The PDK used here is ASAP7 with modified .lib files: the timing, capacitance and power values were changed, while the .lef, .gds and wire RC files are unchanged. All results below are for the modified .lib, and differ from what the original PDK gives.

File: config.mk
export PLATFORM = asap7
export DESIGN_NAME = nway_join_dut
export DESIGN_NICKNAME = d
export VERILOG_FILES = /design/src/rtl/nway_join_pkg.sv /design/src/rtl/nway_join_fifo.sv /design/src/rtl/nway_join_dut.sv
export SDC_FILE = /design/constraint.sdc
export NUM_CORES = 1
export LEC_CHECK = 0
export ABC_AREA = 1
export BUFFER_PORTS_ARGS = -buffer_cell BUFx2_ASAP7_75t_R
export CORE_MARGIN = 0.5
export CORE_UTILIZATION = 64
export CORNER = TC
export DETAILED_ROUTE_END_ITERATION = 12
export PLACE_DENSITY = 0.92
export SYNTH_ARGS = -nofsm -noshare
export SYNTH_HDL_FRONTEND = slang
export SYNTH_SLANG_ARGS = --single-unit
export TC_NLDM_LIB_FILES = /design/modified/asap7sc7p5t_AO_RVT_TT_nldm_211120.lib /design/modified/asap7sc7p5t_INVBUF_RVT_TT_nldm_220122.lib /design/modified/asap7sc7p5t_OA_RVT_TT_nldm_211120.lib /design/modified/asap7sc7p5t_SIMPLE_RVT_TT_nldm_211120.lib /design/modified/asap7sc7p5t_SEQ_RVT_TT_nldm_220123.lib
File: constraint.sdc
# times in ps, capacitances in fF
create_clock -name clk -period 690 [get_ports clk]
set_input_delay 138 -clock clk [delete_from_list [all_inputs] [get_ports clk]]
set_output_delay 138 -clock clk [all_outputs]
set_load 5 [all_outputs]
File: src/rtl/nway_join_pkg.sv
// Shared definitions for the N-way join: combine-op encodings and a
// constant-foldable log2 helper used to size FIFO pointers and counts.
package nway_join_pkg;

  typedef enum logic [1:0] {
    OP_XOR = 2'b00,
    OP_AND = 2'b01,
    OP_OR  = 2'b10,
    OP_ADD = 2'b11
  } op_e;

  function automatic int clog2(input int value);
    int result;
    result = 0;
    for (int i = 0; i < 32; i++) begin
      if ((1 << i) < value) result = i + 1;
    end
    return result;
  endfunction

endpackage

File: src/rtl/nway_join_fifo.sv
// Per-channel synchronous FIFO for the N-way join. Caller guarantees no push
// when full and no pop when empty; pointers wrap naturally at DEPTH.
module join_fifo
  import nway_join_pkg::*;
#(
  parameter int WIDTH = 1,
  parameter int DEPTH = 4
) (
  input  logic                  clk,
  input  logic                  reset,
  input  logic                  i_push,
  input  logic [WIDTH-1:0]      i_data,
  input  logic                  i_pop,
  output logic [WIDTH-1:0]      o_head,
  output logic                  o_empty,
  output logic                  o_full,
  output logic [clog2(DEPTH):0] o_count
);

  localparam int AW = clog2(DEPTH);
  localparam logic [AW-1:0] PTR_ONE  = AW'(1);
  localparam logic [AW:0]   CNT_ONE  = (AW + 1)'(1);
  localparam logic [AW:0]   CNT_FULL = (AW + 1)'(DEPTH);

  logic [WIDTH-1:0] r_mem [DEPTH];
  logic [AW-1:0]    r_wrPtr;
  logic [AW-1:0]    r_rdPtr;
  logic [AW:0]      r_count;

  always_ff @(posedge clk) begin
    if (i_push) r_mem[r_wrPtr] <= i_data;
  end

  always_ff @(posedge clk or posedge reset) begin
    if (reset) begin
      r_wrPtr <= '0;
      r_rdPtr <= '0;
      r_count <= '0;
    end else begin
      if (i_push) r_wrPtr <= r_wrPtr + PTR_ONE;
      if (i_pop)  r_rdPtr <= r_rdPtr + PTR_ONE;
      case ({i_push, i_pop})
        2'b10:   r_count <= r_count + CNT_ONE;
        2'b01:   r_count <= r_count - CNT_ONE;
        default: r_count <= r_count;
      endcase
    end
  end

  assign o_head  = r_mem[r_rdPtr];
  assign o_empty = (r_count == '0);
  assign o_full  = (r_count == CNT_FULL);
  assign o_count = r_count;

endmodule

File: src/rtl/nway_join_dut.sv
// N-input join: one FIFO per channel, fires when every FIFO holds a word and
// the output slot is free, reducing the heads with the op selected at fire time.
module nway_join_dut
  import nway_join_pkg::*;
#(
  parameter int NUM_IN = 2,
  parameter int WIDTH  = 1,
  parameter int DEPTH  = 4
) (
  input  logic                    clk,
  input  logic                    reset,
  input  logic [NUM_IN*WIDTH-1:0] in_data,
  input  logic [NUM_IN-1:0]       in_en,
  output logic [NUM_IN-1:0]       in_rdy,
  input  logic [1:0]              op_sel,
  output logic [WIDTH-1:0]        y_data,
  output logic                    y_en,
  input  logic                    y_rdy,
  output logic [15:0]             res_cnt
);

  localparam int CW = clog2(DEPTH) + 1;
  localparam logic [CW-1:0] CNT_FULL = CW'(DEPTH);

  logic [NUM_IN-1:0]       w_push;
  logic [NUM_IN-1:0]       w_empty;
  logic [NUM_IN-1:0]       w_full;
  logic [NUM_IN*WIDTH-1:0] w_heads;
  logic                    w_fire;
  logic [WIDTH-1:0]        w_result;

  logic                    r_yEn;
  logic [WIDTH-1:0]        r_yData;
  logic [15:0]             r_resCnt;

  for (genvar g = 0; g < NUM_IN; g++) begin : g_ch
    logic [CW-1:0] w_count;

    // Ready comes from the registered count only, so no input-to-ready path exists.
    assign in_rdy[g] = (w_count != CNT_FULL);
    assign w_push[g] = in_en[g] & ~w_full[g];

    join_fifo #(
      .WIDTH (WIDTH),
      .DEPTH (DEPTH)
    ) u_fifo (
      .clk     (clk),
      .reset   (reset),
      .i_push  (w_push[g]),
      .i_data  (in_data[g*WIDTH +: WIDTH]),
      .i_pop   (w_fire),
      .o_head  (w_heads[g*WIDTH +: WIDTH]),
      .o_empty (w_empty[g]),
      .o_full  (w_full[g]),
      .o_count (w_count)
    );
  end

  function automatic logic [WIDTH-1:0] reduceHeads(input logic [1:0] op,
                                                   input logic [NUM_IN*WIDTH-1:0] heads);
    logic [WIDTH-1:0] acc;
    acc = heads[WIDTH-1:0];
    for (int i = 1; i < NUM_IN; i++) begin
      case (op)
        OP_XOR:  acc = acc ^ heads[i*WIDTH +: WIDTH];
        OP_AND:  acc = acc & heads[i*WIDTH +: WIDTH];
        OP_OR:   acc = acc | heads[i*WIDTH +: WIDTH];
        default: acc = acc + heads[i*WIDTH +: WIDTH];
      endcase
    end
    return acc;
  endfunction

  assign w_fire   = (&(~w_empty)) && (!r_yEn || y_rdy);
  assign w_result = reduceHeads(op_sel, w_heads);

  // A fire both refills and keeps y_en high; a consume without fire just drains it.
  always_ff @(posedge clk or posedge reset) begin
    if (reset) begin
      r_yEn    <= 1'b0;
      r_yData  <= '0;
      r_resCnt <= '0;
    end else begin
      if (w_fire) begin
        r_yData <= w_result;
        r_yEn   <= 1'b1;
      end else if (r_yEn && y_rdy) begin
        r_yEn   <= 1'b0;
      end
      if (r_yEn && y_rdy) r_resCnt <= r_resCnt + 16'd1;
    end
  end

  assign y_data  = r_yData;
  assign y_en    = r_yEn;
  assign res_cnt = r_resCnt;

endmodule
File: asap7_excerpts/config.mk
# Some lines of asap7/config.mk
# A value set with ?= is a default, which the design's own settings replace.
export DONT_USE_CELLS          = *x1p*_ASAP7* *xp*_ASAP7*
export DONT_USE_CELLS          += SDF* ICG*
export IO_PLACER_H             ?= M4
export IO_PLACER_V             ?= M5
export MIN_ROUTING_LAYER       ?= M2
export MIN_CLK_ROUTING_LAYER   ?= M4
export MAX_ROUTING_LAYER       ?= M7
File: asap7_excerpts/tech.lef
# Some lines of asap7/lef/asap7_tech_1x_201209.lef
LAYER M2
  TYPE ROUTING ;
  DIRECTION HORIZONTAL ;
  WIDTH 0.018 ;
  PITCH 0.045 0.036 ;
END M2
LAYER M3
  TYPE ROUTING ;
  DIRECTION VERTICAL ;
  PITCH 0.036 ;
  WIDTH 0.018 ;
END M3
LAYER M4
  TYPE ROUTING ;
  DIRECTION HORIZONTAL ;
  PITCH 0.048 ;
  WIDTH 0.024 ;
END M4
LAYER M5
  TYPE ROUTING ;
  DIRECTION VERTICAL ;
  PITCH 0.048 ;
  WIDTH 0.024 ;
END M5
LAYER M6
  TYPE ROUTING ;
  DIRECTION HORIZONTAL ;
  PITCH 0.064 ;
  WIDTH 0.032 ;
END M6
LAYER M7
  TYPE ROUTING ;
  DIRECTION VERTICAL ;
  PITCH 0.064 ;
  WIDTH 0.032 ;
  TYPE ROUTING ;
  DIRECTION VERTICAL ;
END M7
# Some lines of asap7/lef/asap7sc7p5t_28_R_1x_220121a.lef
SITE asap7sc7p5t
  CLASS CORE ;
  SIZE 0.054 BY 0.270 ;
END asap7sc7p5t
File: asap7_excerpts/setRC.tcl
# Some lines of asap7/setRC.tcl
# kohm/um and fF/um, for estimates until the routed wires are extracted.
set_layer_rc -layer M2 -resistance 4.62311E-02 -capacitance 1.84542E-01
set_layer_rc -layer M3 -resistance 3.63251E-02 -capacitance 1.53955E-01
set_layer_rc -layer M4 -resistance 2.03083E-02 -capacitance 1.89434E-01
set_layer_rc -layer M5 -resistance 1.93005E-02 -capacitance 1.71593E-01
set_layer_rc -layer M6 -resistance 1.18619E-02 -capacitance 1.76146E-01
set_layer_rc -layer M7 -resistance 1.25311E-02 -capacitance 1.47030E-01
set_wire_rc -signal -resistance 3.23151E-02 -capacitance 1.73323E-01
set_wire_rc -clock -resistance 5.13971E-02 -capacitance 1.44549E-01
File: asap7_excerpts/modified/cells.lib
/* Modified .lib (not the original ASAP7 values) */
/* Excerpt of the modified library that the flow read. It holds, for a selection of cell families,
   the type with the most total area after synthesis of the first run. It also covers part of the
   worst setup path after synthesis of the first run. Some of that path's arcs have their delay
   table, with only the index points near the path's slews and loads. Of an arc's conditions, only
   those that set its delay on the path are kept. The other tables are samples, cut to their first
   index points. Units and nominal conditions, the same in each file, are given once. Everything
   else is left out. */
/* /design/modified/asap7sc7p5t_AO_RVT_TT_nldm_211120.lib (modified) */
library (asap7sc7p5t_AO_RVT_TT_nldm_211120) {
  delay_model : table_lookup;
  capacitive_load_unit (1,ff);
  leakage_power_unit : "1pW";
  time_unit : "1ps";
  voltage_unit : "1V";
  input_threshold_pct_fall : 50;
  input_threshold_pct_rise : 50;
  nom_voltage : 0.7;
  output_threshold_pct_fall : 50;
  output_threshold_pct_rise : 50;
  slew_lower_threshold_pct_fall : 10;
  slew_lower_threshold_pct_rise : 10;
  slew_upper_threshold_pct_fall : 90;
  slew_upper_threshold_pct_rise : 90;
  lu_table_template (delay_template_7x7_x1) {
    variable_1 : input_net_transition;
    variable_2 : total_output_net_capacitance;
  }
  cell (AOI21x1_ASAP7_75t_R) {
    area : 0.11664;
    leakage_power () {
      value : 124.42;
    }
    pin (Y) {
      direction : output;
      function : "(!A1 * !B) + (!A2 * !B)";
      max_capacitance : 23.04;
      timing () {
        related_pin : "A2";
        timing_sense : negative_unate;
        timing_type : combinational;
        cell_rise (delay_template_7x7_x1) {
          index_1 ("5, 10, 20");
          index_2 ("0.36, 0.72, 1.44, 2.88, 5.76");
          values ( \
            "8.63994, 10.0483, 12.8209, 18.3104, 29.2491", \
            "10.0009, 11.3922, 14.1989, 19.6948, 30.6535", \
            "12.2197, 13.834, 16.8263, 22.3609, 33.3148" \
          );
        }
      }
    }
    pin (A1) {
      direction : input;
      capacitance : 1.03464;
    }
    pin (A2) {
      direction : input;
      capacitance : 0.895859;
    }
    pin (B) {
      direction : input;
      capacitance : 1.05496;
    }
  }
}
/* /design/modified/asap7sc7p5t_INVBUF_RVT_TT_nldm_220122.lib (modified) */
library (asap7sc7p5t_INVBUF_RVT_TT_nldm_211120) {
  lu_table_template (delay_template_7x7_x1) {
    variable_1 : input_net_transition;
    variable_2 : total_output_net_capacitance;
  }
  cell (BUFx12f_ASAP7_75t_R) {
    area : 0.26244;
    leakage_power () {
      value : 556.611;
    }
    pin (Y) {
      direction : output;
      function : "A";
      max_capacitance : 368.64;
    }
    pin (A) {
      direction : input;
      capacitance : 1.61659;
    }
  }
  cell (BUFx6f_ASAP7_75t_R) {
    area : 0.1458;
    pin (Y) {
      direction : output;
      function : "A";
      max_capacitance : 184.32;
      timing () {
        related_pin : "A";
        timing_sense : positive_unate;
        timing_type : combinational;
        cell_fall (delay_template_7x7_x1) {
          index_1 ("5, 10, 20, 40");
          index_2 ("2.88, 5.76, 11.52");
          values ( \
            "25.3693, 28.9669, 34.9826", \
            "28.2973, 31.8979, 37.9258", \
            "34.0166, 37.5662, 43.5947", \
            "43.6379, 47.3637, 53.6016" \
          );
        }
      }
    }
    pin (A) {
      direction : input;
      capacitance : 0.82998;
    }
  }
  cell (INVx1_ASAP7_75t_R) {
    area : 0.04374;
    leakage_power () {
      value : 64.9717;
    }
    pin (Y) {
      direction : output;
      function : "!A";
      max_capacitance : 46.08;
      timing () {
        related_pin : "A";
        timing_sense : negative_unate;
        timing_type : combinational;
        cell_rise (delay_template_7x7_x1) {
          index_1 ("5, 10");
          index_2 ("0.72, 1.44");
          values ( \
            "10.7061, 15.2539", \
            "13.484, 18.0046" \
          );
        }
      }
    }
    pin (A) {
      direction : input;
      capacitance : 0.545537;
    }
  }
}
/* /design/modified/asap7sc7p5t_OA_RVT_TT_nldm_211120.lib (modified) */
library (asap7sc7p5t_OA_RVT_TT_nldm_211120) {
  lu_table_template (delay_template_7x7_x1) {
    variable_1 : input_net_transition;
    variable_2 : total_output_net_capacitance;
  }
  cell (OAI21x1_ASAP7_75t_R) {
    area : 0.11664;
    leakage_power () {
      value : 159.697;
    }
    pin (Y) {
      direction : output;
      function : "(!A1 * !A2) + (!B)";
      max_capacitance : 46.08;
      timing () {
        related_pin : "A2";
        timing_sense : negative_unate;
        timing_type : combinational;
        cell_fall (delay_template_7x7_x1) {
          index_1 ("20, 40");
          index_2 ("0.72, 1.44, 2.88");
          values ( \
            "12.8982, 15.6578, 20.7088", \
            "16.312, 19.6456, 25.4916" \
          );
        }
      }
    }
    pin (A1) {
      direction : input;
      capacitance : 0.767556;
    }
    pin (A2) {
      direction : input;
      capacitance : 0.657223;
    }
    pin (B) {
      direction : input;
      capacitance : 0.862976;
    }
  }
}
/* /design/modified/asap7sc7p5t_SIMPLE_RVT_TT_nldm_211120.lib (modified) */
library (asap7sc7p5t_SIMPLE_RVT_TT_nldm_211120) {
  lu_table_template (delay_template_7x7_x1) {
    variable_1 : input_net_transition;
    variable_2 : total_output_net_capacitance;
  }
  power_lut_template (power_template_7x7_x1) {
    variable_1 : input_transition_time;
    variable_2 : total_output_net_capacitance;
  }
  cell (AND2x2_ASAP7_75t_R) {
    area : 0.08748;
    leakage_power () {
      value : 191.726;
    }
    pin (Y) {
      direction : output;
      function : "(A * B)";
      max_capacitance : 92.16;
      internal_power () {
        related_pin : "B";
        rise_power (power_template_7x7_x1) {
          index_1 ("5, 10");
          index_2 ("1.44, 2.88, 5.76");
          values ( \
            "0.0998053, 0.104324, 0.10895", \
            "0.0978775, 0.102346, 0.107079" \
          );
        }
      }
    }
    pin (A) {
      direction : input;
      capacitance : 0.367328;
    }
    pin (B) {
      direction : input;
      capacitance : 0.400005;
    }
  }
  cell (AND3x1_ASAP7_75t_R) {
    area : 0.08748;
    pin (Y) {
      direction : output;
      function : "(A * B * C)";
      max_capacitance : 46.08;
      timing () {
        related_pin : "A";
        timing_sense : positive_unate;
        timing_type : combinational;
        cell_fall (delay_template_7x7_x1) {
          index_1 ("20, 40");
          index_2 ("0.72, 1.44, 2.88");
          values ( \
            "17.6246, 20.1132, 24.6635", \
            "21.8894, 24.4914, 29.1588" \
          );
        }
      }
    }
    pin (A) {
      direction : input;
      capacitance : 0.448214;
    }
    pin (B) {
      direction : input;
      capacitance : 0.420291;
    }
    pin (C) {
      direction : input;
      capacitance : 0.41974;
    }
  }
  cell (FAx1_ASAP7_75t_R) {
    area : 0.20412;
    leakage_power () {
      value : 275.846;
    }
    pin (CON) {
      direction : output;
      function : "(!A * !B) + (!A * !CI) + (!B * !CI)";
      max_capacitance : 46.08;
      timing () {
        related_pin : "CI";
        timing_sense : negative_unate;
        timing_type : combinational;
        when : "(!A * B)";
        cell_rise (delay_template_7x7_x1) {
          index_1 ("10, 20, 40");
          index_2 ("1.44, 2.88, 5.76");
          values ( \
            "30.2768, 43.6505, 70.3681", \
            "33.9099, 47.2653, 73.9358", \
            "41.6332, 54.9949, 81.4969" \
          );
        }
      }
    }
    pin (SN) {
      direction : output;
      function : "(A * B * !CI) + (A * !B * CI) + (!A * B * CI) + (!A * !B * !CI)";
      max_capacitance : 46.08;
    }
    pin (A) {
      direction : input;
      capacitance : 1.49811;
    }
    pin (B) {
      direction : input;
      capacitance : 1.6373;
    }
    pin (CI) {
      direction : input;
      capacitance : 1.22546;
    }
  }
  cell (NAND2x1_ASAP7_75t_R) {
    area : 0.08748;
    leakage_power () {
      value : 95.7973;
    }
    pin (Y) {
      direction : output;
      function : "(!A) + (!B)";
      max_capacitance : 46.08;
      timing () {
        related_pin : "A";
        timing_sense : negative_unate;
        timing_type : combinational;
        cell_rise (delay_template_7x7_x1) {
          index_1 ("5, 10");
          index_2 ("0.72, 1.44");
          values ( \
            "16.3958, 21.0793", \
            "19.1061, 23.9433" \
          );
        }
      }
    }
    pin (A) {
      direction : input;
      capacitance : 0.901067;
    }
    pin (B) {
      direction : input;
      capacitance : 0.901201;
    }
  }
  cell (NOR2x1_ASAP7_75t_R) {
    area : 0.08748;
    leakage_power () {
      value : 92.731;
    }
    pin (Y) {
      direction : output;
      function : "(!A * !B)";
      max_capacitance : 46.08;
      timing () {
        related_pin : "B";
        timing_sense : negative_unate;
        timing_type : combinational;
        cell_rise (delay_template_7x7_x1) {
          index_1 ("10, 20, 40");
          index_2 ("0.72, 1.44");
          values ( \
            "10.7819, 14.1296", \
            "13.6285, 17.566", \
            "17.3999, 22.6594" \
          );
        }
      }
      internal_power () {
        related_pin : "B";
        rise_power (power_template_7x7_x1) {
          index_1 ("5, 10");
          index_2 ("0.72, 1.44");
          values ( \
            "0.19843, 0.202319", \
            "0.192139, 0.198123" \
          );
        }
      }
    }
    pin (A) {
      direction : input;
      capacitance : 0.75102;
    }
    pin (B) {
      direction : input;
      capacitance : 0.762885;
    }
  }
  cell (OR2x2_ASAP7_75t_R) {
    area : 0.08748;
    leakage_power () {
      value : 130.662;
    }
    pin (Y) {
      direction : output;
      function : "(A) + (B)";
      max_capacitance : 92.16;
      timing () {
        related_pin : "A";
        timing_sense : positive_unate;
        timing_type : combinational;
        cell_rise (delay_template_7x7_x1) {
          index_1 ("5, 10, 20");
          index_2 ("1.44, 2.88");
          values ( \
            "22.9888, 27.1807", \
            "25.1808, 29.3924", \
            "29.3648, 33.5221" \
          );
        }
      }
    }
    pin (A) {
      direction : input;
      capacitance : 0.450978;
    }
    pin (B) {
      direction : input;
      capacitance : 0.46348;
    }
  }
  cell (TIEHIx1_ASAP7_75t_R) {
    area : 0.04374;
    leakage_power () {
      value : 0.569941;
    }
    pin (H) {
      direction : output;
      function : "1";
    }
  }
  cell (XOR2x2_ASAP7_75t_R) {
    area : 0.16038;
    leakage_power () {
      value : 150.756;
    }
    pin (Y) {
      direction : output;
      function : "(A * !B) + (!A * B)";
      max_capacitance : 92.16;
      timing () {
        related_pin : "A";
        timing_sense : positive_unate;
        timing_type : combinational;
        when : "!B";
        cell_rise (delay_template_7x7_x1) {
          index_1 ("5, 10");
          index_2 ("1.44, 2.88");
          values ( \
            "31.8043, 37.1982", \
            "33.4698, 38.86" \
          );
        }
      }
    }
    pin (A) {
      direction : input;
      capacitance : 0.865587;
    }
    pin (B) {
      direction : input;
      capacitance : 0.913709;
    }
  }
}
/* /design/modified/asap7sc7p5t_SEQ_RVT_TT_nldm_220123.lib (modified) */
library (asap7sc7p5t_SEQ_RVT_TT_nldm_220123) {
  lu_table_template (delay_template_7x7) {
    variable_1 : input_net_transition;
    variable_2 : total_output_net_capacitance;
  }
  power_lut_template (passive_power_template_7x1) {
    variable_1 : input_transition_time;
  }
  cell (DFFASRHQNx1_ASAP7_75t_R) {
    area : 0.37908;
    leakage_power () {
      value : 265.471;
    }
    pin (QN) {
      direction : output;
      function : "IQN";
      max_capacitance : 46.08;
      timing () {
        related_pin : "CLK";
        timing_sense : non_unate;
        timing_type : rising_edge;
        cell_rise (delay_template_7x7) {
          index_1 ("5, 10");
          index_2 ("1.44, 2.88");
          values ( \
            "75.1086, 86.4521", \
            "77.4001, 88.7514" \
          );
        }
      }
    }
    pin (CLK) {
      direction : input;
      capacitance : 0.314771;
      internal_power () {
        when : "(!D * !RESETN * !SETN * !QN)";
        rise_power (passive_power_template_7x1) {
          index_1 ("5, 10, 20");
          values ( \
            "0.176229, 0.174311, 0.17109" \
          );
        }
      }
    }
    pin (D) {
      direction : input;
      capacitance : 0.381942;
    }
    pin (RESETN) {
      direction : input;
      capacitance : 0.503057;
    }
    pin (SETN) {
      direction : input;
      capacitance : 0.734026;
    }
    ff (IQN,IQNN) {
      clear : "!SETN";
      clocked_on : "CLK";
      next_state : "!D";
      preset : "!RESETN";
    }
  }
}
The following results are with the modified .lib, not the original.
The excerpt's cells in the synthesized netlist of the first run --
Cells by type:
- DFFASRHQNx1 | number 92, area 34.875 µm²
- AND2x2 | number 248, area 21.695 µm²
- NOR2x1 | number 176, area 15.396 µm²
- AOI21x1 | number 127, area 14.813 µm²
- OAI21x1 | number 72, area 8.398 µm²
- AND3x1 | number 91, area 7.961 µm²
- INVx1 | number 172, area 7.523 µm²
- XOR2x2 | number 34, area 5.453 µm²
- NAND2x1 | number 39, area 3.412 µm²
- BUFx12f | number 9, area 2.362 µm²
- BUFx6f | number 9, area 1.312 µm²
- FAx1 | number 2, area 0.408 µm²
- OR2x2 | number 2, area 0.175 µm²
- TIEHIx1 | number 1, area 0.044 µm²
- other types (27) | number 258, area 29.466 µm²
- all cells | number 1332, area 153.294 µm²

Cell delays on the worst setup path before layout of the first run --
No wires, ideal clock.
Launch: kind reg2reg, clock arrival at the launching flip-flop 0.0 ps
Arcs:
- DFFASRHQNx1 | pins CLK->QN, edge in and out rise->rise, slew at the input 0.0 ps, fanout 4, load capacitance 2.21 fF, arc delay 78.9 ps
- AND2x2 | pins B->Y, edge in and out rise->rise, slew at the input 44.3 ps, fanout 1, load capacitance 0.40 fF, arc delay 25.3 ps
- AND2x2 | pins B->Y, edge in and out rise->rise, slew at the input 8.0 ps, fanout 1, load capacitance 0.40 fF, arc delay 16.5 ps
- AND2x2 | pins B->Y, edge in and out rise->rise, slew at the input 6.9 ps, fanout 1, load capacitance 0.75 fF, arc delay 17.0 ps
- AND2x4 | pins B->Y, edge in and out rise->rise, slew at the input 8.3 ps, fanout 2, load capacitance 1.38 fF, arc delay 16.6 ps
- AND3x2 | pins B->Y, edge in and out rise->rise, slew at the input 7.8 ps, fanout 2, load capacitance 2.38 fF, arc delay 29.1 ps
- NOR2x2 | pins A->Y, edge in and out rise->fall, slew at the input 17.4 ps, fanout 9, load capacitance 3.98 fF, arc delay 19.3 ps
- AND3x1 | pins A->Y, edge in and out fall->fall, slew at the input 22.5 ps, fanout 1, load capacitance 1.62 fF, arc delay 21.2 ps
- BUFx12f | pins A->Y, edge in and out fall->fall, slew at the input 13.8 ps, fanout 9, load capacitance 8.63 fF, arc delay 33.0 ps
- BUFx6f | pins A->Y, edge in and out fall->fall, slew at the input 16.7 ps, fanout 10, load capacitance 6.96 fF, arc delay 36.9 ps
- BUFx6f | pins A->Y, edge in and out fall->fall, slew at the input 20.3 ps, fanout 10, load capacitance 5.57 fF, arc delay 37.5 ps
- FAx1 | pins CI->CON, edge in and out fall->rise, slew at the input 17.9 ps, fanout 2, load capacitance 1.79 fF, arc delay 36.4 ps
- NOR3x1 | pins C->Y, edge in and out rise->fall, slew at the input 65.2 ps, fanout 2, load capacitance 0.91 fF, arc delay 32.1 ps
- AND2x2 | pins B->Y, edge in and out fall->fall, slew at the input 31.0 ps, fanout 1, load capacitance 0.90 fF, arc delay 24.9 ps
- AOI21x1 | pins A2->Y, edge in and out fall->rise, slew at the input 8.1 ps, fanout 2, load capacitance 1.45 fF, arc delay 13.7 ps
- OAI21x1 | pins A2->Y, edge in and out rise->fall, slew at the input 21.6 ps, fanout 4, load capacitance 2.65 fF, arc delay 20.3 ps
- AND3x1 | pins A->Y, edge in and out fall->fall, slew at the input 26.6 ps, fanout 3, load capacitance 2.06 fF, arc delay 23.5 ps
- NOR2x1 | pins B->Y, edge in and out fall->rise, slew at the input 15.9 ps, fanout 2, load capacitance 1.16 fF, arc delay 14.7 ps
- AND2x2 | pins B->Y, edge in and out rise->rise, slew at the input 18.3 ps, fanout 1, load capacitance 0.76 fF, arc delay 20.4 ps
- NOR2x1 | pins B->Y, edge in and out rise->fall, slew at the input 8.9 ps, fanout 1, load capacitance 0.90 fF, arc delay 10.3 ps
- AOI21x1 | pins A2->Y, edge in and out fall->rise, slew at the input 14.5 ps, fanout 1, load capacitance 0.38 fF, arc delay 11.1 ps
At the end point: arrival 538.7 ps, required time 656.1 ps, setup slack 117.4 ps

The following results are with the modified .lib, not the original.
==> results of run 1 <==
[flip-flops by register name, summed over array words and instances, names as in the netlist]
| register | flops |
|---|---|
| y_data | 1 |
| y_en | 1 |
| res_cnt | 16 |
| g_ch.u_fifo.o_count | 66 |
| g_ch.u_fifo.r_mem | 8 |
| g_ch.u_fifo.r_wrPtr | 4 |
| g_ch.u_fifo.r_rdPtr | 4 |
[Yosys cell counts (7+ instances only)]
cell type / n
AND3x1: 91
INVx1: 172
AND2x2: 248
AND2x4: 8
DFFHQNx1: 8
BUFx3: 8
DFFASRHQNx1: 92
AO21x1: 106
NOR2x1: 176
XOR2x2: 34
AOI21x1: 127
AND4x1: 20
OA21x2: 11
NAND2x1: 39
OAI22x1: 7
OAI21x1: 72
INVx2: 10
BUFx2: 18
BUFx6f: 9
BUFx12f: 9
[how the worst min path moves through the flow]
stage | from | end | slack, ps
global placement | g_ch[0].u_fifo.o_count[19] | g_ch[0].u_fifo.o_count[19] | 76
floorplan | g_ch[1].u_fifo.o_count[19] | g_ch[1].u_fifo.o_count[19] | 71
detailed placement | g_ch[1].u_fifo.o_count[2] | g_ch[1].u_fifo.o_count[2] | 77
CTS | in_data[0] | g_ch[0].u_fifo.r_mem[3] | 49
finish | in_data[0] | g_ch[0].u_fifo.r_mem[3] | 50
global route | in_data[0] | g_ch[0].u_fifo.r_mem[3] | 45
[stage by stage]
step	setup WS, ps	hold slack (ps)	power (mW)
floorplan	117.4	70.51	0.8074
global placement	95.24	76.18	0.8756
detailed placement	85.10	77.04	0.8917
CTS	76.61	48.50	0.9680
global route	47.85	44.73	1.021
finish	64.73	50.44	0.9752
[layout make-up]
cell class	count	area, um2
Clock buffer	9	0.9185
Clock inverter	7	1.166
Tap cell	114	3.324
Sequential cell	100	37.21
Tie cell	92	4.024
Multi-Input combinational cell	1002	101.9
Fill cell	1184	76.25
Timing Repair Buffer	40	3.791
Inverter	183	8.223
[routing by layer]
| layer | global-route usage [%] | up-vias |
|---|---|---|
| M1 | - | 4387 |
| M2 | 30.44 | 6160 |
| M3 | 32.41 | 731 |
| M4 | 1.738 | 78 |
| M5 | 2.346 | 0 |
| M6 | 0 | 0 |
| M7 | 0 | - |
[cell families (layout without fill, tap and decap cells)]
family          Yosys count  count (layout)  share of synthesized area, %
flops                   100             100                         24.27
xor+xnor                 50              50                         5.326
fa+ha+maj                 2               2                        0.2663
other cells               1              92                       0.02853
compound gates          350             350                         25.75
buf+inv                 229             239                         9.197
simple gates            600             600                         35.16
[power by group]
| group | leakage [nW] | total [mW] | switching, mW | internal, mW |
|---|---|---|---|---|
| Combinational | 106 | 0.661 | 0.408 | 0.253 |
| Sequential | 16.6 | 0.237 | 0.0582 | 0.178 |
| Clock | 1.91 | 0.0778 | 0.0564 | 0.0215 |
[critical path, cell delays in order, from the launching register on]
cell	delay (ps)
DFFASRHQNx1	109
AND2x2	31
AND2x2	17
AND2x2	17
AND2x4	17
AND3x2	19
NOR2x2	38
AND3x1	64
BUFx6f	67
NOR2x1	21
NOR2x1	28
AND2x2	27
AND2x2	22
AOI21x1	13
INVx1	20
AOI21x1	15
XOR2x1	41
AOI21x1	15
==> impl_metrics.ini, run 1 <==
[setup_path]
crit_path_start_kind = register
crit_fanout = 28
worst-r2r-setup-slack_ps = 65
worstSetupEndpointType = register
worst-endpoint-arrival_ps = 706
worstSetupStartpoint = g_ch[0].u_fifo.o_count[22]
r2r_path_end = g_ch[0].u_fifo.o_count[20]
timing_worst_setup_path_type = reg2reg
reg2reg_depth = 17
worst-endpoint-required_ps = 770
setup.worst_path.end = g_ch[0].u_fifo.o_count[20]
r2r_start = g_ch[0].u_fifo.o_count[22]

[grt]
largest_net_degree_at_the_start_of_global_routing = 93
grt_first_pass_wirelength_um = 4909
number_of_global_route_vias_before_repair = 10520
grt-ovfl-total = 0
grtUsageTotal_pct = 13.93

[clock_network]
ctsHtreeMaxLevel = 3
clk_latency_ps = 111
tritoncts = built
buffers_inserted_during_post_cts_setup_optimization = 0
max-clock-path-buffers = 2
cts_hold_buf = 0
clock_tree.root_cell = BUFx4
cts-resized-gates = 0
cts_made_buffers = 9
clkTransAtPathRegs_ps = 52
clock-sinks = 100

[floorplan]
die_area_um2 = 271.5
die_x_um = 16.48
design.core.area_um2 = 236.9
die-height_um = 16.48
initial_utilization_pct = 64.72
ioPinCount = 29
std_cell_rows = 57

[synthesis]
postSynthAreaPerCell_um2 = 0.1151
synth_top_cell_area_share_pct = 22.75
synth-seq-area-share_pct = 24.27
ys_seq_elements = 100
dominantRegCellSynth = DFFASRHQNx1
netlist_top_cells_area = DFFASRHQNx1, AND2x2, NOR2x1
ys_types = 41
synth_largest_area_cell = DFFASRHQNx1
syn_inst = 1332
yosys_warnings = 1
ys_async_sr_fraction_pct = 92.00
mapped_area_um2 = 153.3

[layout]
final_core_utilization_pct = 67.81
drive_gt1_share_pct = 28.05
synthToLayoutAreaGrowth_pct = 4.765
finish.instance_area_um2 = 160.6
mostFrequentLayoutCell = AND2x2
most_frequent_cells_in_the_layout = AND2x2, NOR2x1, INVx1
antenna_cells_inserted = 0
layoutNonFillerInstCount = 1547
layout.nets = 1439

[routing]
wire_per_inst_um = 1.928
detail_route.iter0.violations = 176
drc_errors = 0
detailroute.via_count = 11360
total_iterations_of_the_first_detailed_routing_run = 4
finalWirelength_um = 2983
route.m3.wl_um = 1658
length_of_routed_wiring_on_m2_um = 956
dr_wl_m4_um = 307
drtAntennaViolNets = 0
post_drt_via_cell_ratio = 7.341
top_layer = M5

[power]
maximum_ir_drop_on_the_vdd_rail_v = 0.002064
power_leakage_nw = 125.0
power_density_mw_per_mm2 = 6072

[placed_design]
dp.final_hpwl_um = 2345
placed_area_um2 = 158.5
gp_congestion = 0.6003
io_buffer_count = 28
place.detailed.instances = 1531

[timing]
final-hold-violation-count = 0
setup-violations-final = 0
clk_skew_ps = 11.40
finalWorstPathRequiredPeriod_ps = 625.3
timing.final.max_slew_violations = 0
setup_tns_ps = 0
unrepaired_setup_endpoints_after_global_routing = no
max_slew.worst_pin.slew_ps = 199.0
fin_crit_sh_pct = 90.62
max_freq_mhz = 1599
worst_slew_margin_rel_pct = 37.81

[status]
outcome = complete, no violations

[worst_hold_path]
hold_class = in2reg
min_delay_path_depth = 2

[job]
timing.max_cap.violations = 0
(Power assumes the default switching activity.)
==> inputs of run 2 (changes only) <==
--- a/config.mk
+++ b/config.mk
@@ -5,13 +5,12 @@
 export SDC_FILE = /design/constraint.sdc
 export NUM_CORES = 1
 export LEC_CHECK = 0
-export ABC_AREA = 1
 export BUFFER_PORTS_ARGS = -buffer_cell BUFx2_ASAP7_75t_R
 export CORE_MARGIN = 0.5
-export CORE_UTILIZATION = 64
+export CORE_UTILIZATION = 63
 export CORNER = TC
 export DETAILED_ROUTE_END_ITERATION = 12
-export PLACE_DENSITY = 0.92
+export PLACE_DENSITY = 0.85
 export SYNTH_ARGS = -nofsm -noshare
 export SYNTH_HDL_FRONTEND = slang
 export SYNTH_SLANG_ARGS = --single-unit
The following results are with the modified .lib, not the original.
==> run 2 against run 1 <==
Compared with the run above: die area fell by 18%; synthesized area decreased by 20%; worst hold slack gained 1.3 ps; largest cell class unchanged.
==> impl_metrics.ini, run 2 <==
[floorplan]
ioPinCount = 29
design.core.area_um2 = 191.1
std_cell_rows = 51
die_x_um = 14.93
initial_utilization_pct = 63.94
die_area_um2 = 222.8
die-height_um = 14.93

[timing]
unrepaired_setup_endpoints_after_global_routing = no
finalWorstPathRequiredPeriod_ps = 668.4
final-hold-violation-count = 0
max_freq_mhz = 1496
worst_slew_margin_rel_pct = 35.72
worst_slack_ps = 21.59
clk_skew_ps = 9.314
timing.final.max_slew_violations = 0
max_slew.worst_pin.slew_ps = 205.7
fin_crit_sh_pct = 96.87
setup-violations-final = 0

[setup_path]
worst-r2r-setup-slack_ps = 22
worst-endpoint-required_ps = 776
r2r_start = g_ch[0].u_fifo.o_count[31]
worst-endpoint-arrival_ps = 754
r2r_path_end = g_ch[0].u_fifo.o_count[27]
worstSetupEndpointType = register
critPathSlowestCell = DFFASRHQNx1
timing_worst_setup_path_type = reg2reg
critical_path.top_delay_family = simple AND/OR/NAND/NOR gates
cpPeakStageDelay_ps = 129
critical_path_buf_inv_count = 2
reg2reg_depth = 12
crit_fanout = 62
crit_path_start_kind = register
critical_path.cell_chain = AND4x1 -> AND3x4 -> AND3x1 -> AO211x2 -> INVx5 -> BUFx6f -> OR5x1 -> AO222x2 -> AO221x1 -> NAND2x1 -> OA21x2 -> XOR2x2

[synthesis]
ys_async_sr_fraction_pct = 92.00
netlist_top_cells_area = DFFASRHQNx1, XNOR2x2, AND4x1
yosys_warnings = 1
synth-seq-area-share_pct = 30.45
yosys.area_share.xor_xnor_pct = 10.58
synth_compound_gate_area_share_pct = 19.83
post-synth-top-count-cell = DFFASRHQNx1
synth_largest_area_cell = DFFASRHQNx1
post_synth_and_or_nand_nor_area_fraction_pct = 29.74
mapped_area_um2 = 122.2
post_synth_fa_ha_maj_area_fraction_pct = 0.4415
ys_seq_elements = 100
postSynthAreaPerCell_um2 = 0.1328
ys_types = 48
synth_comb_area_leader = simple AND/OR/NAND/NOR gates
syn_inst = 920
synth_top_cell_area_share_pct = 28.54
synth_common_cells = DFFASRHQNx1, NAND2x1, AO21x1, AND4x1, INVx1
dominantRegCellSynth = DFFASRHQNx1

[worst_hold_path]
hp-start = in_data[1]
min_delay_path_depth = 2
worst_hold_path.endpoint = g_ch[1].u_fifo.r_mem[1]
hold_class = in2reg

[grt]
number_of_global_route_vias_before_repair = 7635
grt_first_pass_wirelength_um = 3762
grtUsageTotal_pct = 12.84
grt-ovfl-total = 0
largest_net_degree_at_the_start_of_global_routing = 93

[clock_network]
clock-sinks = 100
clk_latency_ps = 109
ctsHtreeMaxLevel = 3
clock_tree.root_cell = BUFx4
cts-resized-gates = 0
clkTransAtPathRegs_ps = 44
tritoncts = built
cts_hold_buf = 0
max-clock-path-buffers = 2
cts_made_buffers = 9
buffers_inserted_during_post_cts_setup_optimization = 0

[routing]
drc_errors = 0
post_drt_via_cell_ratio = 8.052
detailroute.via_count = 9083
finalWirelength_um = 2363
drtAntennaViolNets = 0
detail_route.iter0.violations = 298
total_iterations_of_the_first_detailed_routing_run = 4
wire_per_inst_um = 2.095

[layout]
drive_gt1_share_pct = 30.99
layout.nets = 1032
synthToLayoutAreaGrowth_pct = 10.78
antenna_cells_inserted = 0
number_of_flip_flops_under_the_largest_register_name = 66
layoutNonFillerInstCount = 1128
final_core_utilization_pct = 70.82
most_frequent_cells_in_the_layout = DFFASRHQNx1, TIEHIx1, NAND2x1

[job]
timing.max_cap.violations = 0

[placed_design]
dp.final_hpwl_um = 1744
gp_congestion = 0.5809
place.detailed.instances = 1112
io_buffer_count = 28
place_worst_setup_slack_ps = 42.08

[power]
power_leakage_nw = 94.46
power_density_mw_per_mm2 = 5801
maximum_ir_drop_on_the_vdd_rail_v = 0.001640

[status]
outcome = complete, no violations
-- run 2: changes by cell type after synthesis, moves of 44 or more --
cell	previous run	this run
AND2x2	248	33
AND4x1	20	64
OAI21x1	72	20
INVx1	172	64
NOR2x1	176	36
XNOR2x2	6	58
AOI21x1	127	11
AND3x1	91	41
-- run 2: kinds of logic (layout without fill, tap and decap cells) --
family,Yosys count,count (layout)
AND/OR/NAND/NOR,371,371
AO/OA/AOI/OAI,205,205
buffers and inverters,160,175
flip-flops,100,100
XOR/XNOR,80,80
adder cells (fa/ha/maj),3,3
other,1,92
-- run 2: layout make-up --
class,count,area (um2)
clock buffer,10,1.094
clock inverter,6,0.8456
fill,972,55.75
inverter,66,3.033
multi-input combinational,659,74.65
sequential,100,37.21
tap,102,2.974
tie,92,4.024
timing repair buffer,93,11.52
-- run 2: layer usage --
| layer | vias up | wire, um | global-route usage [%] |
|---|---|---|---|
| M5 | 0 | 42 | 2.227 |
| M3 | 715 | 1150 | 24.79 |
| M1 | 3378 | - | - |
| M2 | 4934 | 873 | 33.61 |
| M7 | - | 0 | 0 |
| M4 | 56 | 296 | 2.267 |
| M6 | 0 | 0 | 0 |
-- run 2: worst max-delay path by stage --
stage / cells past startpoint / slack [ps] / to / from
2_1_floorplan: 19 / -62 / g_ch[0].u_fifo.o_count[26] / g_ch[0].u_fifo.o_count[7]
3_3_place_gp: 11 / 50 / res_cnt[15] / y_rdy
3_5_place_dp: 11 / 42 / res_cnt[15] / y_rdy
4_1_cts: 12 / 40 / g_ch[0].u_fifo.o_count[27] / g_ch[0].u_fifo.o_count[31]
5_1_grt: 12 / 19 / g_ch[0].u_fifo.o_count[27] / g_ch[0].u_fifo.o_count[31]
6_report: 12 / 22 / g_ch[0].u_fifo.o_count[27] / g_ch[0].u_fifo.o_count[31]
-- run 2: power by group --
part | internal, mW | switching (mW)
clock | 0.0236 | 0.0516
combinational | 0.207 | 0.249
sequential | 0.189 | 0.0646
-- run 2: worst register-to-register path, stage by stage, from the launching register on --
cell	delay [ps]
DFFASRHQNx1	129
AND4x1	44
AND3x4	29
AND3x1	41
AO211x2	41
INVx5	13
BUFx6f	61
OR5x1	100
AO222x2	45
AO221x1	36
NAND2x1	39
OA21x2	37
XOR2x2	32
-- run 2: per-stage QoR --
stage	area [um2]	hold WS [ps]	power (mW)	setup TNS (ps)
finish	135.3	51.73	0.7852	0
global route	135.3	45.15	0.8173	0
CTS	135.3	50.08	0.7825	0
detailed placement	133.4	82.00	0.7081	0
global placement	133.4	81.07	0.7008	0
floorplan	129.0	79.15	0.6238	-217.3
==> inputs of run 3 (changes only) <==
--- a/config.mk
+++ b/config.mk
@@ -5,12 +5,13 @@
 export SDC_FILE = /design/constraint.sdc
 export NUM_CORES = 1
 export LEC_CHECK = 0
+export ABC_AREA = 1
 export BUFFER_PORTS_ARGS = -buffer_cell BUFx2_ASAP7_75t_R
 export CORE_MARGIN = 0.5
-export CORE_UTILIZATION = 63
+export CORE_UTILIZATION = 64
 export CORNER = TC
 export DETAILED_ROUTE_END_ITERATION = 12
-export PLACE_DENSITY = 0.85
+export PLACE_DENSITY = 0.86
 export SYNTH_ARGS = -nofsm -noshare
 export SYNTH_HDL_FRONTEND = slang
 export SYNTH_SLANG_ARGS = --single-unit
The following results are with the modified .lib, not the original.
==> run 3 against run 2 <==
Compared with the run above: core utilization shrank 3.3 points; sequential share of layout area shrank 4.2 points; critical endpoint is now g_ch[1].u_fifo.o_count[23]; clock skew shrank 1.2 ps; sequential power shrank 6%; sequential cell count is the same; register-to-register slack gained 48 ps; clock power shrank 2%.
==> impl_metrics.ini, run 3 (same netlist as run 1, synthesis figures left out) <==
[clock_network]
clock_tree.root_cell = BUFx4
ctsHtreeMaxLevel = 3
clk_latency_ps = 107
cts_hold_buf = 0
clock-sinks = 100
cts_made_buffers = 9
tritoncts = built
cts-resized-gates = 0
clkTransAtPathRegs_ps = 42
max-clock-path-buffers = 2
buffers_inserted_during_post_cts_setup_optimization = 0

[grt]
global_routing_usage_on_m4_pct = 1.708
grtUsageTotal_pct = 13.63
m3_demand_to_capacity_share_in_global_routing_pct = 30.83
grt_busiest_layer = M2
globalRoutem2Util_pct = 31.38
largest_net_degree_at_the_start_of_global_routing = 93
number_of_global_route_vias_before_repair = 10300
grt-ovfl-total = 0
grt_first_pass_wirelength_um = 4812

[layout]
mostFrequentLayoutCell = AND2x2
multi_input_area_um2 = 101.9
most_frequent_cells_in_the_layout = AND2x2, NOR2x1, INVx1
antenna_cells_inserted = 0
drive_gt1_share_pct = 28.00
register_area_um2 = 37.21
nFillCells = 1277
layout.nets = 1438
number_of_flip_flops_under_the_largest_register_name = 66
synthToLayoutAreaGrowth_pct = 4.394

[timing]
fin_crit_sh_pct = 89.90
final-hold-violation-count = 0
setup-violations-final = 0
hold_slack_ps = 54.97
max_slew.worst_pin.slew_ps = 195.5
unrepaired_setup_endpoints_after_global_routing = no
setup_tns_ps = 0
clk_skew_ps = 8.089
max_freq_mhz = 1612
timing.final.max_slew_violations = 0
finalWorstPathRequiredPeriod_ps = 620.3
worst_slew_margin_rel_pct = 38.90

[floorplan]
design.core.area_um2 = 236.9
ioPinCount = 29
die_x_um = 16.48
die-height_um = 16.48
initial_utilization_pct = 64.72
die_area_um2 = 271.5
std_cell_rows = 57

[routing]
finalWirelength_um = 2964
detail_route.iter0.violations = 145
drtAntennaViolNets = 0
wire_per_inst_um = 1.917
total_iterations_of_the_first_detailed_routing_run = 4
post_drt_via_cell_ratio = 7.223
drc_errors = 0
detailroute.via_count = 11170

[setup_path]
cpPeakStageDelay_ps = 109
critical_path.top_delay_family = simple AND/OR/NAND/NOR gates
critPathSlowestCell = DFFASRHQNx1
worst-endpoint-required_ps = 771
timing_worst_setup_path_type = reg2reg
critical_path_buf_inv_count = 3
worstSetupEndpointType = register
crit_fanout = 33
critical_path.cell_chain = AND2x2 -> AND2x2 -> AND2x2 -> AND2x4 -> AND3x2 -> NOR2x2 -> AND3x2 -> BUFx6f -> NOR2x1 -> NOR2x1 -> AND2x2 -> AOI21x1 -> INVx2 -> AOI21x1 -> INVx1 -> AOI21x1 -> XOR2x1 -> AOI21x1
worst-endpoint-arrival_ps = 702
worst-r2r-setup-slack_ps = 70
crit_path_start_kind = register

[placed_design]
io_buffer_count = 28
dp.final_hpwl_um = 2315
gp_congestion = 0.6701

[worst_hold_path]
hold_class = in2reg

[power]
power_leakage_nw = 124.5
maximum_ir_drop_on_the_vdd_rail_v = 0.001927
power_density_mw_per_mm2 = 6047

[status]
outcome = complete, no violations

[job]
timing.max_cap.violations = 0
## run 3: power by group
group / total, mW / internal (mW) / switching [mW]
combinational: 0.656 / 0.252 / 0.404
sequential: 0.238 / 0.179 / 0.0591
clock: 0.0737 / 0.0247 / 0.0490
## run 3: area by class of cell
| type | instances | area share (%) |
|---|---|---|
| clock buffers | 11 | 0.8200 |
| clock inverters | 5 | 0.2187 |
| inverters | 183 | 5.138 |
| multi-input cells | 1002 | 63.70 |
| flip-flops and latches | 100 | 23.25 |
| well taps | 114 | 2.077 |
| tie cells | 92 | 2.515 |
| repair buffers | 39 | 2.278 |
## run 3: metal layers
layer / vias up / routed length [um]
M6: 0 / 0
M3: 617 / 1616
M1: 4386 / -
M2: 6103 / 1037
M4: 60 / 267
M7: - / 0
M5: 0 / 42
## run 3: path summary, 6_finish.rpt
path	startpoint	end	cells past startpoint
worst min register to register	g_ch[1].u_fifo.o_count[19]	g_ch[1].u_fifo.o_count[19]	1
worst max-delay path	g_ch[1].u_fifo.o_count[17]	g_ch[1].u_fifo.o_count[23]	18
worst min-delay path	in_data[0]	g_ch[0].u_fifo.r_mem[1]	2
min in group asynchronous	reset	res_cnt[9]	3
worst max register to register	g_ch[1].u_fifo.o_count[17]	g_ch[1].u_fifo.o_count[23]	18
max in group asynchronous	reset	g_ch[0].u_fifo.o_count[4]	3
## run 3: per-stage QoR
stage | total power, mW | cell area, um2 | utilization, % | cells | setup slack (ps)
2_1_floorplan | 0.8074 | 157.3 | - | 1423 | 117.4
3_3_place_gp | 0.8785 | 158.4 | 66.86 | 1530 | 90.92
3_5_place_dp | 0.8906 | 158.4 | 66.86 | 1530 | 82.83
4_1_cts | 0.9648 | 160.0 | 67.57 | 1546 | 85.53
5_1_grt | 1.015 | 160.0 | 67.57 | 1546 | 55.70
6_report | 0.9677 | 160.0 | 67.57 | 1546 | 69.67
